## src/rtl/qpsk_nibble_unpack.sv

```systemverilog
// QPSK nibble unpacker: one packed 32-bit word in, four sc16 samples out.
// Each lane byte carries a 4-bit I and 4-bit Q code expanded to 16 bits.
module qpsk_nibble_unpack #(
    parameter logic ROUND_MID = 1'b0,
    parameter logic LAST_MODE = 1'b0
) (
    input  logic        clk,
    input  logic        reset_n,
    input  logic [31:0] i_tdata,
    input  logic        i_tlast,
    input  logic        i_tvalid,
    output logic        i_tready,
    output logic [31:0] o_tdata,
    output logic        o_tlast,
    output logic        o_tvalid,
    input  logic        o_tready
);

    localparam logic       S_EMPTY = 1'b0;
    localparam logic       S_EMIT  = 1'b1;
    localparam logic [8:0] FILL    = ROUND_MID ? 9'h100 : 9'h000;

    logic        r_state;
    logic [1:0]  r_cnt;
    logic [31:0] r_word;
    logic        r_last;
    logic [31:0] r_odata;
    logic        r_olast;

    logic        w_ready;
    logic        w_accept;
    logic        w_adv;
    logic [1:0]  w_cnt_nxt;
    logic        w_olast_nxt;

    function automatic logic [15:0] f_exp(input logic [3:0] n);
        f_exp = {{4{n[3]}}, n[2:0], FILL};
    endfunction

    function automatic logic [31:0] f_samp(input logic [7:0] b);
        f_samp = {f_exp(b[7:4]), f_exp(b[3:0])};
    endfunction

    // Lane order mirrors the packer: [23:16], [31:24], [7:0], [15:8]
    function automatic logic [7:0] f_lane(
        input logic [31:0] w,
        input logic [1:0]  c
    );
        case (c)
            2'd0:    f_lane = w[23:16];
            2'd1:    f_lane = w[31:24];
            2'd2:    f_lane = w[7:0];
            default: f_lane = w[15:8];
        endcase
    endfunction

    assign w_ready     = (r_state == S_EMPTY) | ((r_cnt == 2'd3) & o_tready);
    assign w_accept    = i_tvalid & w_ready;
    assign w_adv       = (r_state == S_EMIT) & o_tready;
    assign w_cnt_nxt   = r_cnt + 2'd1;
    assign w_olast_nxt = (w_cnt_nxt == 2'd3) & (LAST_MODE | r_last);

    always_ff @(posedge clk) begin
        if (!reset_n) begin
            r_state <= S_EMPTY;
            r_cnt   <= 2'd0;
            r_word  <= 32'd0;
            r_last  <= 1'b0;
            r_odata <= 32'd0;
            r_olast <= 1'b0;
        end else if (w_accept) begin
            r_state <= S_EMIT;
            r_cnt   <= 2'd0;
            r_word  <= i_tdata;
            r_last  <= i_tlast;
            r_odata <= f_samp(i_tdata[23:16]);
            r_olast <= 1'b0;
        end else if (w_adv) begin
            if (r_cnt == 2'd3) begin
                r_state <= S_EMPTY;
                r_cnt   <= 2'd0;
                r_olast <= 1'b0;
            end else begin
                r_cnt   <= w_cnt_nxt;
                r_odata <= f_samp(f_lane(r_word, w_cnt_nxt));
                r_olast <= w_olast_nxt;
            end
        end
    end

    assign i_tready = w_ready;
    assign o_tdata  = r_odata;
    assign o_tlast  = r_olast;
    assign o_tvalid = r_state;

endmodule

```

## config.mk

```make
export PLATFORM = ihp-sg13g2
export DESIGN_NAME = qpsk_nibble_unpack
export DESIGN_NICKNAME = d
export VERILOG_FILES = /design/src/rtl/qpsk_nibble_unpack.sv
export SDC_FILE = /design/constraint.sdc
export NUM_CORES = 1
export LEC_CHECK = 0
export ABC_AREA = 1
export BUFFER_PORTS_ARGS = -buffer_cell sg13g2_buf_2
export CAP_MARGIN = 10
export CORE_MARGIN = 30
export CORE_UTILIZATION = 46
export DETAILED_ROUTE_END_ITERATION = 10
export PLACE_DENSITY = 0.85
export SYNTH_ARGS = -nofsm -noshare
export SYNTH_HDL_FRONTEND = slang
export SYNTH_SLANG_ARGS = --single-unit
```

## constraint.sdc

```tcl
create_clock -name clk -period 0.9 [get_ports clk]
set_input_delay 0.045 -clock clk [delete_from_list [all_inputs] [get_ports clk]]
set_output_delay 0.045 -clock clk [all_outputs]
set_load 0.01 [all_outputs]
```

* Word level (Yosys, flattened, before mapping)
Cells that the tools add are included.
Word-level totals: bits in registers 51, bits in latches 0, bits in writable memories 0, ROM bits 0, input port bits 37, output and inout port bits 35, word-level logic and storage cells 34, memories 0
Operators by class: add/subtract/negate cells 1, $mul 0, div/mod/pow operators 0, magnitude comparators 0, eq/ne operators 5, shift operators 0, muxes and demuxes 9, bitwise operators 7, reduce and logical (&&, ||, !) cells 6
Operator list (count):
- two-way mux 32 bit | 3
- case mux 8 bit (3 select lines) | 1
- equality test 2 bit (second input constant) | 3
- bitwise AND 1 bit | 4
- two-way mux 1 bit | 4
- AND reduction 2 bit | 2
- nonzero test 2 bit | 2
- adder 2 x 1 -> 2 bit (second input constant) | 1
- equality test 2 x 1 -> 1 bit (second input constant) | 1
- logical NOT 2 bit | 1
- two-way mux 2 bit | 1
- inequality test 2 bit (second input constant) | 1
- NOT 1 bit | 2
- OR reduction 2 bit | 1
- bitwise OR 1 bit | 1

* Longest topological paths before layout
Gate-level depths: netlist (run 1).
word-level depth 6, depth in mapped cells 9, gate-level depth less buffers 8

* Worst setup path before layout (run 1)
Ideal clock, no wire load.
kind flip-flop to flip-flop, from reg r_cnt[1], to reg r_last, library setup time 126 ps, arrival 777 ps, required time 774 ps, slack -3 ps, stages on the path, launching flop included 7, buffers on the path 2, period minus slack after synthesis 903 ps, cells stage by stage dfrbpq_1 buf_8 nand3_1 a21oi_2 buf_8 nand2_1 a21oi_1
On the way: longest elaborated chain between the ends 4
Ends and longest elaborated chain:
- from (decl) | RTL line 24 | logic [1:0] r_cnt;
- from (signal assigned) | RTL line 84 | r_cnt <= w_cnt_nxt;
- equality test 2 bit | RTL line 57 | assign w_ready = (r_state == S_EMPTY) | ((r_cnt == 2'd3) & o_tready);
- bitwise AND 1 bit | RTL line 57
- bitwise OR 1 bit | RTL line 57
- bitwise AND 1 bit | RTL line 58 | assign w_accept = i_tvalid & w_ready;
- to (signal assigned) | RTL line 75 | r_last <= i_tlast;
- to (decl) | RTL line 26 | logic r_last;
No other way between the ends. A chain may end at the register's enable or synchronous reset.

* Worst setup path after layout (run 1)
from reg r_cnt[1], to reg r_odata[11] (netlist: o_tdata[11])
On the way: longest elaborated chain between the ends 6
Ends and longest elaborated chain:
- adder 2 x 1 -> 2 bit or equality test 2 bit (tied branches) | RTL line 60, 57, 79
- equality test 2 bit, or another cell as far along | RTL line 49 | case (c)
- case mux 8 bit (3 select lines) or bitwise OR 1 bit (tied branches) | RTL line 49, 57
- two-way mux 32 bit or bitwise AND 1 bit (tied branches) | RTL line 79, 58
- two-way mux 32 bit, or another cell as far along | RTL line 78 | end else if (w_adv) begin
- two-way mux 32 bit or AND reduction 2 bit (tied branches)
- to (signal assigned) | RTL line 76 | r_odata <= f_samp(i_tdata[23:16]);
- to (signal assigned) | RTL line 85 | r_odata <= f_samp(f_lane(r_word, w_cnt_nxt));
- to (decl) | RTL line 27 | logic [31:0] r_odata;
Parallel ways exist; a longest one is shown, timed or not. The select of a mux whose other input is x is not followed.

==> impl_metrics.env, run 1 <==
export IMPL_status="finished with violations"
export IMPL_failed_checks="setup timing"
export IMPL_fin_area_um2=5700
export IMPL_setup_viol=22
export IMPL_wl_metal3_um=3960
export IMPL_postRouteAntennaNets=0
export IMPL_period_minus_slack_ps=981
export IMPL_htree_levels=3
export IMPL_hp_class="input port to flip-flop"
export IMPL_dr_wl_metal4_um=584
export IMPL_seqPwrFrac=0.629
export IMPL_fmax_mhz=1020
export IMPL_wirelength_um=10500
export IMPL_internal_power_mw=3.05
export IMPL_gp_congestion=0.514
export IMPL_layout_nets=452
export IMPL_synth_top_area_share=0.491
export IMPL_fin_crit_sh=1.09
export IMPL_seqCellArea_um2=1820
export IMPL_criticalPathCategory="flip-flop to flip-flop"
export IMPL_io_buffers=53
export IMPL_maxSlewViolCount=0
export IMPL_post_synth_num_cell_types=19
export IMPL_antenna_found_initial=0
export IMPL_ioPinCount=72
export IMPL_yosysSeqAreaShare=0.491
export IMPL_combPwrFrac=0.165
export IMPL_required_ps=1020
export IMPL_n_antenna_cell=0
export IMPL_grt_ovfl_total=0
export IMPL_r2r_slack_ps=-80
export IMPL_cp_endpoint="o_tdata[11]"
export IMPL_synth_area_leaders="dfrbpq_1, nand2_1, a21oi_1"
export IMPL_path_clk_slew_ps=40
export IMPL_power_total_mw=3.78
export IMPL_timing_rr_start="r_cnt[1]"
export IMPL_via_count=2133
export IMPL_setup_slack_ps=-80.5
export IMPL_core_area_um2=7760
export IMPL_grt_pass1_wl_um=14000
export IMPL_rr_endpoint="o_tdata[11]"
export IMPL_initialDrtViolationCount=146
export IMPL_vias_per_cell=5.13
export IMPL_synth_cells=265
export IMPL_slew_headroom=0.928
export IMPL_end_kind="flip-flop"
export IMPL_critPathLaunch="r_cnt[1]"
export IMPL_skew_ps=6.01
export IMPL_critPathArrivalTime_ps=1100
export IMPL_postPlaceCellArea_um2=4520
export IMPL_wl_per_cell_um=25.3
export IMPL_grt_max_degree=9
export IMPL_syn_area_um2=3690
export IMPL_worstRegToRegCells=10
export IMPL_post_route_drc_count=0
export IMPL_cap_violations=0
export IMPL_areaGrowthSynthToFinish_pct=54.2
export IMPL_tightest_slew_ps=180
export IMPL_drt_pass1_iter_count=4
export IMPL_root_buffer="buf_4"
export IMPL_n_tap_cell=0
export IMPL_rows=23
export IMPL_power_frac_clock=0.206
export IMPL_rsz0062_at_grt="yes"
export IMPL_startpoint_type="flip-flop"
export IMPL_tritoncts="built"
export IMPL_p_sw_frac=0.194
export IMPL_dieArea_um2=22400
export IMPL_syn_avg_cell_area_um2=13.9
export IMPL_yosysTopAreaCell="dfrbpq_1"
export IMPL_ys_warn_count=1
export IMPL_p_leak_nw=178
export IMPL_place_hpwl_um=7350
export IMPL_metal2_length_um=5970
export IMPL_yosysMostFrequentCell="nand2_1"
export IMPL_initial_core_util=0.476
export IMPL_multi_input_area_um2=1690
export IMPL_crit_fanout=8
export IMPL_cts_num_sinks=37
export IMPL_power_density_nw_per_um2=664
export IMPL_numCtsBuffers=9
export IMPL_nFillCells=333
export IMPL_worstSkewPairLatency_ps=230
export IMPL_grt_usage=0.0582
export IMPL_die_x_um=150
export IMPL_post_route_cells_drive_above_1_share=0.356
export IMPL_drv_fanout=0
export IMPL_grt_pass1_vias=2041
export IMPL_hold_viol=0
export IMPL_ys_flop_type="dfrbpq_1"
export IMPL_p_sw_uw=734
export IMPL_die_y_um=150
export IMPL_synth_seq_cells=37
export IMPL_max_vdd_ir_drop_uv=7340
export IMPL_cts_buffer_depth=2
export IMPL_synth_common_cells="nand2_1, dfrbpq_1, a21oi_1"
## flip-flops by register name, summed over array words and instances, names as in the netlist
register  cells
o_tdata       8
o_tlast       1
o_tvalid      1
r_cnt         2
r_last        1
r_word       24
## metrics by stage
stage	instances	hold WS, ps	utilization	setup slack [ps]	setup TNS [ps]
6_report	416	24.0	0.734	-80.5	-353
5_1_grt	416	-3.52	0.734	-117	-2100
4_1_cts	407	0.451	0.680	-9.79	-27.3
3_5_place_dp	367	220	0.583	-49.4	-443
3_3_place_gp	367	221	0.583	6.91	0
2_1_floorplan	318	152	-	-3.36	-77.2
## area by class of cell
| cell class | count | share of cell area |
|---|---|---|
| flip-flops and latches | 37 | 0.319 |
| multi-input cells | 184 | 0.296 |
| repair buffers | 121 | 0.281 |
| tie cells | 55 | 0.0701 |
| clock buffers | 9 | 0.0229 |
| inverters | 7 | 0.00828 |
| clock inverters | 3 | 0.00287 |
## critical path, stage by stage (launching register included)
cell and delay (ps):
dfrbpq_2 200, buf_8 90, nand2_1 60, inv_1 40, nor2_2 80, buf_8 100, nand2_1 70, nor2_1 100
nor2b_1 60, nand2_2 40, nand2_2 40
## cell usage in the layout, fill, tap and decap left out, drive strengths merged
| cell type | netlist | final |
|---|---|---|
| buf | 35 | 97 |
| tiehi | 1 | 37 |
| dlygate4sd3 | 0 | 33 |
| nand3 | 18 | 18 |
| nor2b | 8 | 8 |
| nor2 | 13 | 13 |
| nand2b | 9 | 9 |
| nand2 | 106 | 106 |
| inv | 7 | 10 |
| a21oi | 29 | 29 |
| dfrbpq | 37 | 37 |
| xnor2 | 1 | 1 |
| tielo | 1 | 18 |
## cell families (layout without fill, tap and decap cells)
group / after synthesis / after routing / share of synthesized area
other cells: 2 / 55 / 0.00393
buf+inv: 42 / 140 / 0.103
compound gates: 29 / 29 / 0.0727
simple gates: 154 / 154 / 0.326
xor+xnor: 1 / 1 / 0.00393
flops: 37 / 37 / 0.491
## routing by layer
metal | part of all wire | GRT usage | up-vias
Metal1 | - | - | 1084
Metal2 | 0.57 | 0.160 | 958
Metal3 | 0.38 | 0.0821 | 89
Metal4 | 0.055 | 0 | 2
Metal5 | 0.0014 | 0 | -
## how the worst min path moves through the flow
stage,cells after the start,to,startpoint,slack (ps)
after floorplan,2,o_tdata[10],i_tdata[17],150
after global placement,3,r_word[8],i_tdata[8],220
after detailed placement,3,o_tdata[15],i_tdata[19],220
after CTS,3,r_word[7],i_tdata[7],0.5
after global routing,3,o_tdata[26],reset_n,-4
final,3,o_tdata[30],reset_n,20
## power groups by stage
| stage | clock network, mW | logic, mW | registers, mW |
|---|---|---|---|
| 2_1_floorplan | 0 | 0.247 | 2.39 |
| 5_1_grt | 0.859 | 0.673 | 2.38 |
| 6_report | 0.780 | 0.623 | 2.38 |
| 3_5_place_dp | 0 | 0.389 | 2.40 |
| 4_1_cts | 0.778 | 0.508 | 2.37 |
| 3_3_place_gp | 0 | 0.379 | 2.39 |
## timing repair
item,4_1_cts,5_1_grt
setup buffers,2,2
hold endpoints to repair,26,7
hold buffers,26,7
pin swaps,6,23
resized for setup,31,53
endpoints found under the setup margin,33,37
Note: power is estimated with default switching activity, not from simulation.
==> inputs of run 2 (changes only) <==
--- a/config.mk
+++ b/config.mk
@@ -8,10 +8,13 @@
 export ABC_AREA = 1
 export BUFFER_PORTS_ARGS = -buffer_cell sg13g2_buf_2
 export CAP_MARGIN = 10
+export CELL_PAD_IN_SITES_DETAIL_PLACEMENT = 0
+export CELL_PAD_IN_SITES_GLOBAL_PLACEMENT = 1
 export CORE_MARGIN = 30
-export CORE_UTILIZATION = 46
+export CORE_UTILIZATION = 30
 export DETAILED_ROUTE_END_ITERATION = 10
-export PLACE_DENSITY = 0.85
+export PLACE_DENSITY = 0.76
+export REMOVE_ABC_BUFFERS = 1
 export SYNTH_ARGS = -nofsm -noshare
 export SYNTH_HDL_FRONTEND = slang
 export SYNTH_SLANG_ARGS = --single-unit
==> run 2 against run 1 <==
  * The flow still finishes with violations (setup timing)
  * Design area down 0.96%
  * Flip-flop and latch count unchanged
  * First-iteration DRC count shrank 58%
  * Wire length shrank 15%
  * Core utilization down 27 points
  * Clock power fell by 1%
  * Global-route usage is 1.8 points lower
  * Non-clock buffer count rose by 6
  * Power shrank 1.4%
  * Critical endpoint is now r_word[26]
  * Largest power group unchanged
==> impl_metrics.env, run 2 (same netlist as run 1, synthesis figures left out) <==
export IMPL_cts_buffer_depth=2
export IMPL_fin_area_um2=5640
export IMPL_worstSkewPairLatency_ps=230
export IMPL_postRouteAntennaNets=0
export IMPL_required_ps=1000
export IMPL_layout_nets=458
export IMPL_failed_checks="setup timing"
export IMPL_dp_slack_ps=-59.4
export IMPL_timing_rr_start="r_cnt[1]"
export IMPL_initial_core_util=0.305
export IMPL_critPathLaunch="r_cnt[1]"
export IMPL_wirelength_um=8910
export IMPL_rsz0062_at_grt="yes"
export IMPL_post_route_drc_count=0
export IMPL_worstRegToRegCells=6
export IMPL_rows=29
export IMPL_grt_pass1_wl_um=12900
export IMPL_critPathArrivalTime_ps=1050
export IMPL_grt_max_degree=9
export IMPL_via_count=1956
export IMPL_path_clk_slew_ps=40
export IMPL_maxSlewViolCount=0
export IMPL_criticalPathCategory="flip-flop to flip-flop"
export IMPL_utilization=0.466
export IMPL_die_y_um=171
export IMPL_mostFrequentLayoutCells="nand2_1, buf_2, tiehi"
export IMPL_final_common_cell="nand2_1"
export IMPL_power_density_nw_per_um2=661
export IMPL_largest_reg_flops=24
export IMPL_end_kind="flip-flop"
export IMPL_post_route_cells_drive_above_1_share=0.313
export IMPL_fmax_mhz=1060
export IMPL_n_antenna_cell=0
export IMPL_grt_usage=0.0406
export IMPL_p_leak_nw=432
export IMPL_antenna_found_initial=0
export IMPL_period_minus_slack_ps=942
export IMPL_drt_pass1_iter_count=4
export IMPL_drv_fanout=0
export IMPL_setup_viol=31
export IMPL_grt_pass1_vias=2067
export IMPL_io_buffers=53
export IMPL_tritoncts="built"
export IMPL_max_vdd_ir_drop_uv=12000
export IMPL_n_tap_cell=0
export IMPL_cts_num_sinks=37
export IMPL_postPlaceCellArea_um2=4580
export IMPL_vias_per_cell=4.64
export IMPL_dieArea_um2=29200
export IMPL_initialDrtViolationCount=61
export IMPL_hold_viol=0
export IMPL_skew_ps=4.88
export IMPL_status="finished with violations"
export IMPL_die_x_um=171
export IMPL_slew_headroom=0.936
export IMPL_crit_fanout=8
export IMPL_regMostFlops="r_word"
export IMPL_gp_congestion=0.523
export IMPL_startpoint_type="flip-flop"
export IMPL_setup_slack_ps=-42.4
export IMPL_place_hpwl_um=7100
export IMPL_fin_crit_sh=1.05
export IMPL_areaGrowthSynthToFinish_pct=52.8
export IMPL_wl_per_cell_um=21.1
export IMPL_tightest_slew_ps=160
export IMPL_htree_levels=3
export IMPL_hp_class="input port to flip-flop"
export IMPL_ioPinCount=72
export IMPL_core_area_um2=12100
export IMPL_grt_ovfl_total=0
export IMPL_holdWs_ps=22.0
export IMPL_root_buffer="buf_4"
export IMPL_rr_endpoint="r_word[26]"
export IMPL_cp_endpoint="r_word[26]"
export IMPL_numCtsBuffers=9
export IMPL_r2r_slack_ps=-40
export IMPL_cap_violations=0
## run 2: worst min-delay path by stage
stage                  end  cells past startpoint  slack, ps   startpoint
2_1_floorplan      o_tlast                      2        150      reset_n
3_3_place_gp   o_tdata[15]                      3        220  i_tdata[19]
3_5_place_dp    r_word[30]                      3        220  i_tdata[30]
4_1_cts          r_word[9]                      3          2   i_tdata[9]
5_1_grt           o_tvalid                      3         10     i_tvalid
6_report       o_tdata[15]                      3         20      reset_n
## run 2: metrics by stage
step                      cells  setup TNS, ps  power (mW)
after floorplan             283          -6340        2.58
after global placement      370           -335        2.80
after detailed placement    370           -806        2.80
after CTS                   417           -630        3.68
after global routing        422          -2570        3.88
final                       422           -601        3.73
## run 2: layer usage
metal / routed length, um / GRT usage / vias up / share of wire
Metal3: 4380 / 0.0717 / 2 / 0.49
Metal2: 4530 / 0.0929 / 857 / 0.51
Metal1: - / - / 1097 / -
Metal4: 2 / 0 / 0 / 0.00022
Metal5: 0 / 0 / - / 0
## run 2: critical path: stages (launching register included)
cell and delay (ps):
dfrbpq_1 190, nand3_1 130, a21oi_2 140, buf_8 130, buf_16 80, nand2_1 70, a21oi_2 70
## run 2: power by group
part,internal [mW],switching (mW)
Combinational,0.329,0.259
Sequential,2.33,0.0351
Clock,0.376,0.393
Total,3.04,0.688
## run 2: final cells by class
class,count,area (um^2)
Clock inverter,3,16.3
Fill cell,774,6460
Tie cell,55,399
Multi-Input combinational cell,184,1620
Sequential cell,37,1810
Clock buffer,9,131
Inverter,7,47.2
Timing Repair Buffer,127,1610
## run 2: timing repair
item	4_1_cts	5_1_grt
setup buffers	4	3
setup endpoints to repair	30	35
hold buffers	31	2
pin swaps	4	12
gates resized for setup	17	43
endpoints found under the hold margin	31	2
==> inputs of run 3 (changes only) <==
--- a/config.mk
+++ b/config.mk
@@ -6,12 +6,14 @@
 export NUM_CORES = 1
 export LEC_CHECK = 0
 export ABC_AREA = 1
+export ABC_CLOCK_PERIOD_IN_PS = 900
 export BUFFER_PORTS_ARGS = -buffer_cell sg13g2_buf_2
-export CAP_MARGIN = 10
+export CAP_MARGIN = 40
 export CELL_PAD_IN_SITES_DETAIL_PLACEMENT = 0
 export CELL_PAD_IN_SITES_GLOBAL_PLACEMENT = 1
 export CORE_MARGIN = 30
 export CORE_UTILIZATION = 30
+export CTS_BUF_LIST = sg13g2_buf_8 sg13g2_buf_16
 export DETAILED_ROUTE_END_ITERATION = 10
 export PLACE_DENSITY = 0.76
 export REMOVE_ABC_BUFFERS = 1
==> run 3 against run 2 <==
  * The run still ends with setup timing unresolved
  * Sequential share of layout area increased by 3.0 points
  * Global-route usage down 0.075 points
  * Clock power grew 55%
  * Register-to-register slack is essentially flat
  * Power increased by 9.1%
  * Critical path depth increased by 2
  * Count of clock-buffer cells in the layout stayed put
  * Setup slack improved by 9.6 ps
==> impl_metrics.env, run 3 (same netlist as run 1, synthesis figures left out) <==
export IMPL_crit_top_cell="nand2_2"
export IMPL_max_vdd_ir_drop_uv=16500
export IMPL_rsz0062_at_grt="yes"
export IMPL_combPwrFrac=0.121
export IMPL_gp_congestion=0.523
export IMPL_holdWs_ps=46.9
export IMPL_setup_slack_ps=-32.8
export IMPL_maxSlewViolCount=0
export IMPL_utilization=0.426
export IMPL_initial_core_util=0.305
export IMPL_p_leak_nw=454
export IMPL_power_density_nw_per_um2=788
export IMPL_hp_class="input port to flip-flop"
export IMPL_p_sw_uw=731
export IMPL_grt_ovfl_total=0
export IMPL_io_buffers=53
export IMPL_end_kind="flip-flop"
export IMPL_crit_slowest_cell="dfrbpq_1"
export IMPL_cts_num_sinks=37
export IMPL_numCtsBuffers=9
export IMPL_crit_family="simple AND/OR/NAND/NOR gates"
export IMPL_failed_checks="setup timing"
export IMPL_skew_ps=2.35
export IMPL_drt_pass1_iter_count=4
export IMPL_vias_per_cell=4.68
export IMPL_areaGrowthSynthToFinish_pct=39.6
export IMPL_cpPeakStageDelay_ps=190
export IMPL_antenna_found_initial=0
export IMPL_setup_viol=30
export IMPL_n_antenna_cell=0
export IMPL_layout_nets=423
export IMPL_rows=29
export IMPL_die_x_um=171
export IMPL_startpoint_type="flip-flop"
export IMPL_regMostFlops="r_word"
export IMPL_dp_cells=370
export IMPL_post_route_cells_drive_above_1_share=0.326
export IMPL_core_area_um2=12100
export IMPL_wirelength_um=8590
export IMPL_period_minus_slack_ps=933
export IMPL_min_from="i_tdata[18]"
export IMPL_power_total_mw=4.06
export IMPL_tightest_slew_ps=156
export IMPL_whs_path_depth=3
export IMPL_mostFrequentLayoutCells="nand2_1, buf_2, tiehi"
export IMPL_tritoncts="built"
export IMPL_die_y_um=171
export IMPL_hold_viol=0
export IMPL_timing_rr_start="r_cnt[1]"
export IMPL_r2r_slack_ps=-30
export IMPL_root_buffer="buf_8"
export IMPL_htree_levels=3
export IMPL_grt_pass1_vias=1929
export IMPL_place_hpwl_um=7100
export IMPL_critPathArrivalTime_ps=980
export IMPL_fin_crit_sh=1.04
export IMPL_via_count=1811
export IMPL_path_clk_slew_ps=30
export IMPL_grt_pass1_wl_um=12400
export IMPL_holdPathEnd="o_tdata[11]"
export IMPL_path_cells="nand3_1 -> buf_1 -> nand2_2 -> nand2_2 -> buf_8 -> buf_2 -> nand2_1 -> a21oi_2"
export IMPL_criticalPathCategory="flip-flop to flip-flop"
export IMPL_cts_buffer_depth=2
export IMPL_status="finished with violations"
export IMPL_ioPinCount=72
export IMPL_largest_reg_flops=24
export IMPL_drv_fanout=0
export IMPL_stdcell_count=387
export IMPL_cap_violations=0
export IMPL_fmax_mhz=1070
export IMPL_final_common_cell="nand2_1"
export IMPL_path_buf_inv=3
export IMPL_wl_per_cell_um=22.2
export IMPL_worstSkewPairLatency_ps=170
export IMPL_worstRegToRegCells=8
export IMPL_initialDrtViolationCount=70
export IMPL_post_route_drc_count=0
export IMPL_grt_max_degree=9
export IMPL_p_sw_frac=0.180
export IMPL_rr_endpoint="r_word[12]"
export IMPL_slew_headroom=0.938
export IMPL_grt_usage=0.0399
export IMPL_postRouteAntennaNets=0
export IMPL_n_tap_cell=0
export IMPL_seqPwrFrac=0.585
export IMPL_required_ps=950
export IMPL_power_frac_clock=0.294
export IMPL_nFillCells=801
export IMPL_internal_power_mw=3.33
export IMPL_dieArea_um2=29200
export IMPL_crit_fanout=7
==> run 3: changes by cell type in the layout (fill, tap and decap cells not counted) <==
cell and delta:
nand2_1 +4, a21oi_2 +1, nand2_2 -4, inv_1 +1, buf_4 -9, dlygate4sd3_1 -33
buf_8 +9, inv_2 -1, a21oi_1 -1, buf_2 -2
==> run 3: area by class of cell <==
class                      instances  area [um^2]  area share
tie                               55          399      0.0774
inverter                           7         45.4     0.00880
timing repair buffer              92         1060       0.205
clock inverter                     3         16.3     0.00317
sequential                        37         1810       0.352
multi-input combinational        184         1610       0.313
clock buffer                       9          212      0.0412
==> run 3: worst max path at each step <==
stage	from	end	slack [ps]	cells after the start
5_1_grt	r_cnt[0]	o_tdata[25]	-90	9
6_report	r_cnt[1]	r_word[12]	-30	8
4_1_cts	r_cnt[0]	r_word[28]	-30	8
3_3_place_gp	r_cnt[1]	o_tdata[25]	-30	10
2_1_floorplan	r_cnt[0]	o_tdata[10]	-190	4
3_5_place_dp	r_cnt[1]	o_tdata[25]	-60	10
==> run 3: power by group through the flow <==
stage | Combinational, mW | Sequential [mW] | Clock, mW
after global routing | 0.547 | 2.38 | 1.29
final | 0.494 | 2.38 | 1.19
after detailed placement | 0.409 | 2.39 | 0
after global placement | 0.406 | 2.39 | 0
after CTS | 0.435 | 2.38 | 1.23
after floorplan | 0.183 | 2.40 | 0
==> run 3: metal layers <==
layer,global-route usage,vias to the layer above,wire length [um]
Metal1,-,1027,-
Metal3,0.0716,4,4340
Metal5,0,-,0
Metal4,0,0,17
Metal2,0.0897,780,4230
==> run 3: repair_timing <==
item,4_1_cts,5_1_grt
hold buffers,0,0
pin swaps,4,16
setup buffers,4,1
gates resized for setup,16,38
endpoints found under the setup margin,28,35
==> run 3: through the flow <==
stage	worst slack, ps	cell area [um^2]	setup TNS [ps]
after floorplan	-187	3740	-6340
after global placement	-32.0	4580	-335
after detailed placement	-59.4	4580	-806
after CTS	-25.4	4910	-416
after global routing	-87.5	5160	-2390
final	-32.8	5160	-462
==> run 3: worst register-to-register path: cells and delay by family (launching register included) <==
family / cells / stage delay [ps]
AOI/OAI and AO/OA: 1 / 50
buffers and inverters: 3 / 280
DFF: 1 / 190
and+or+nand+nor: 4 / 280
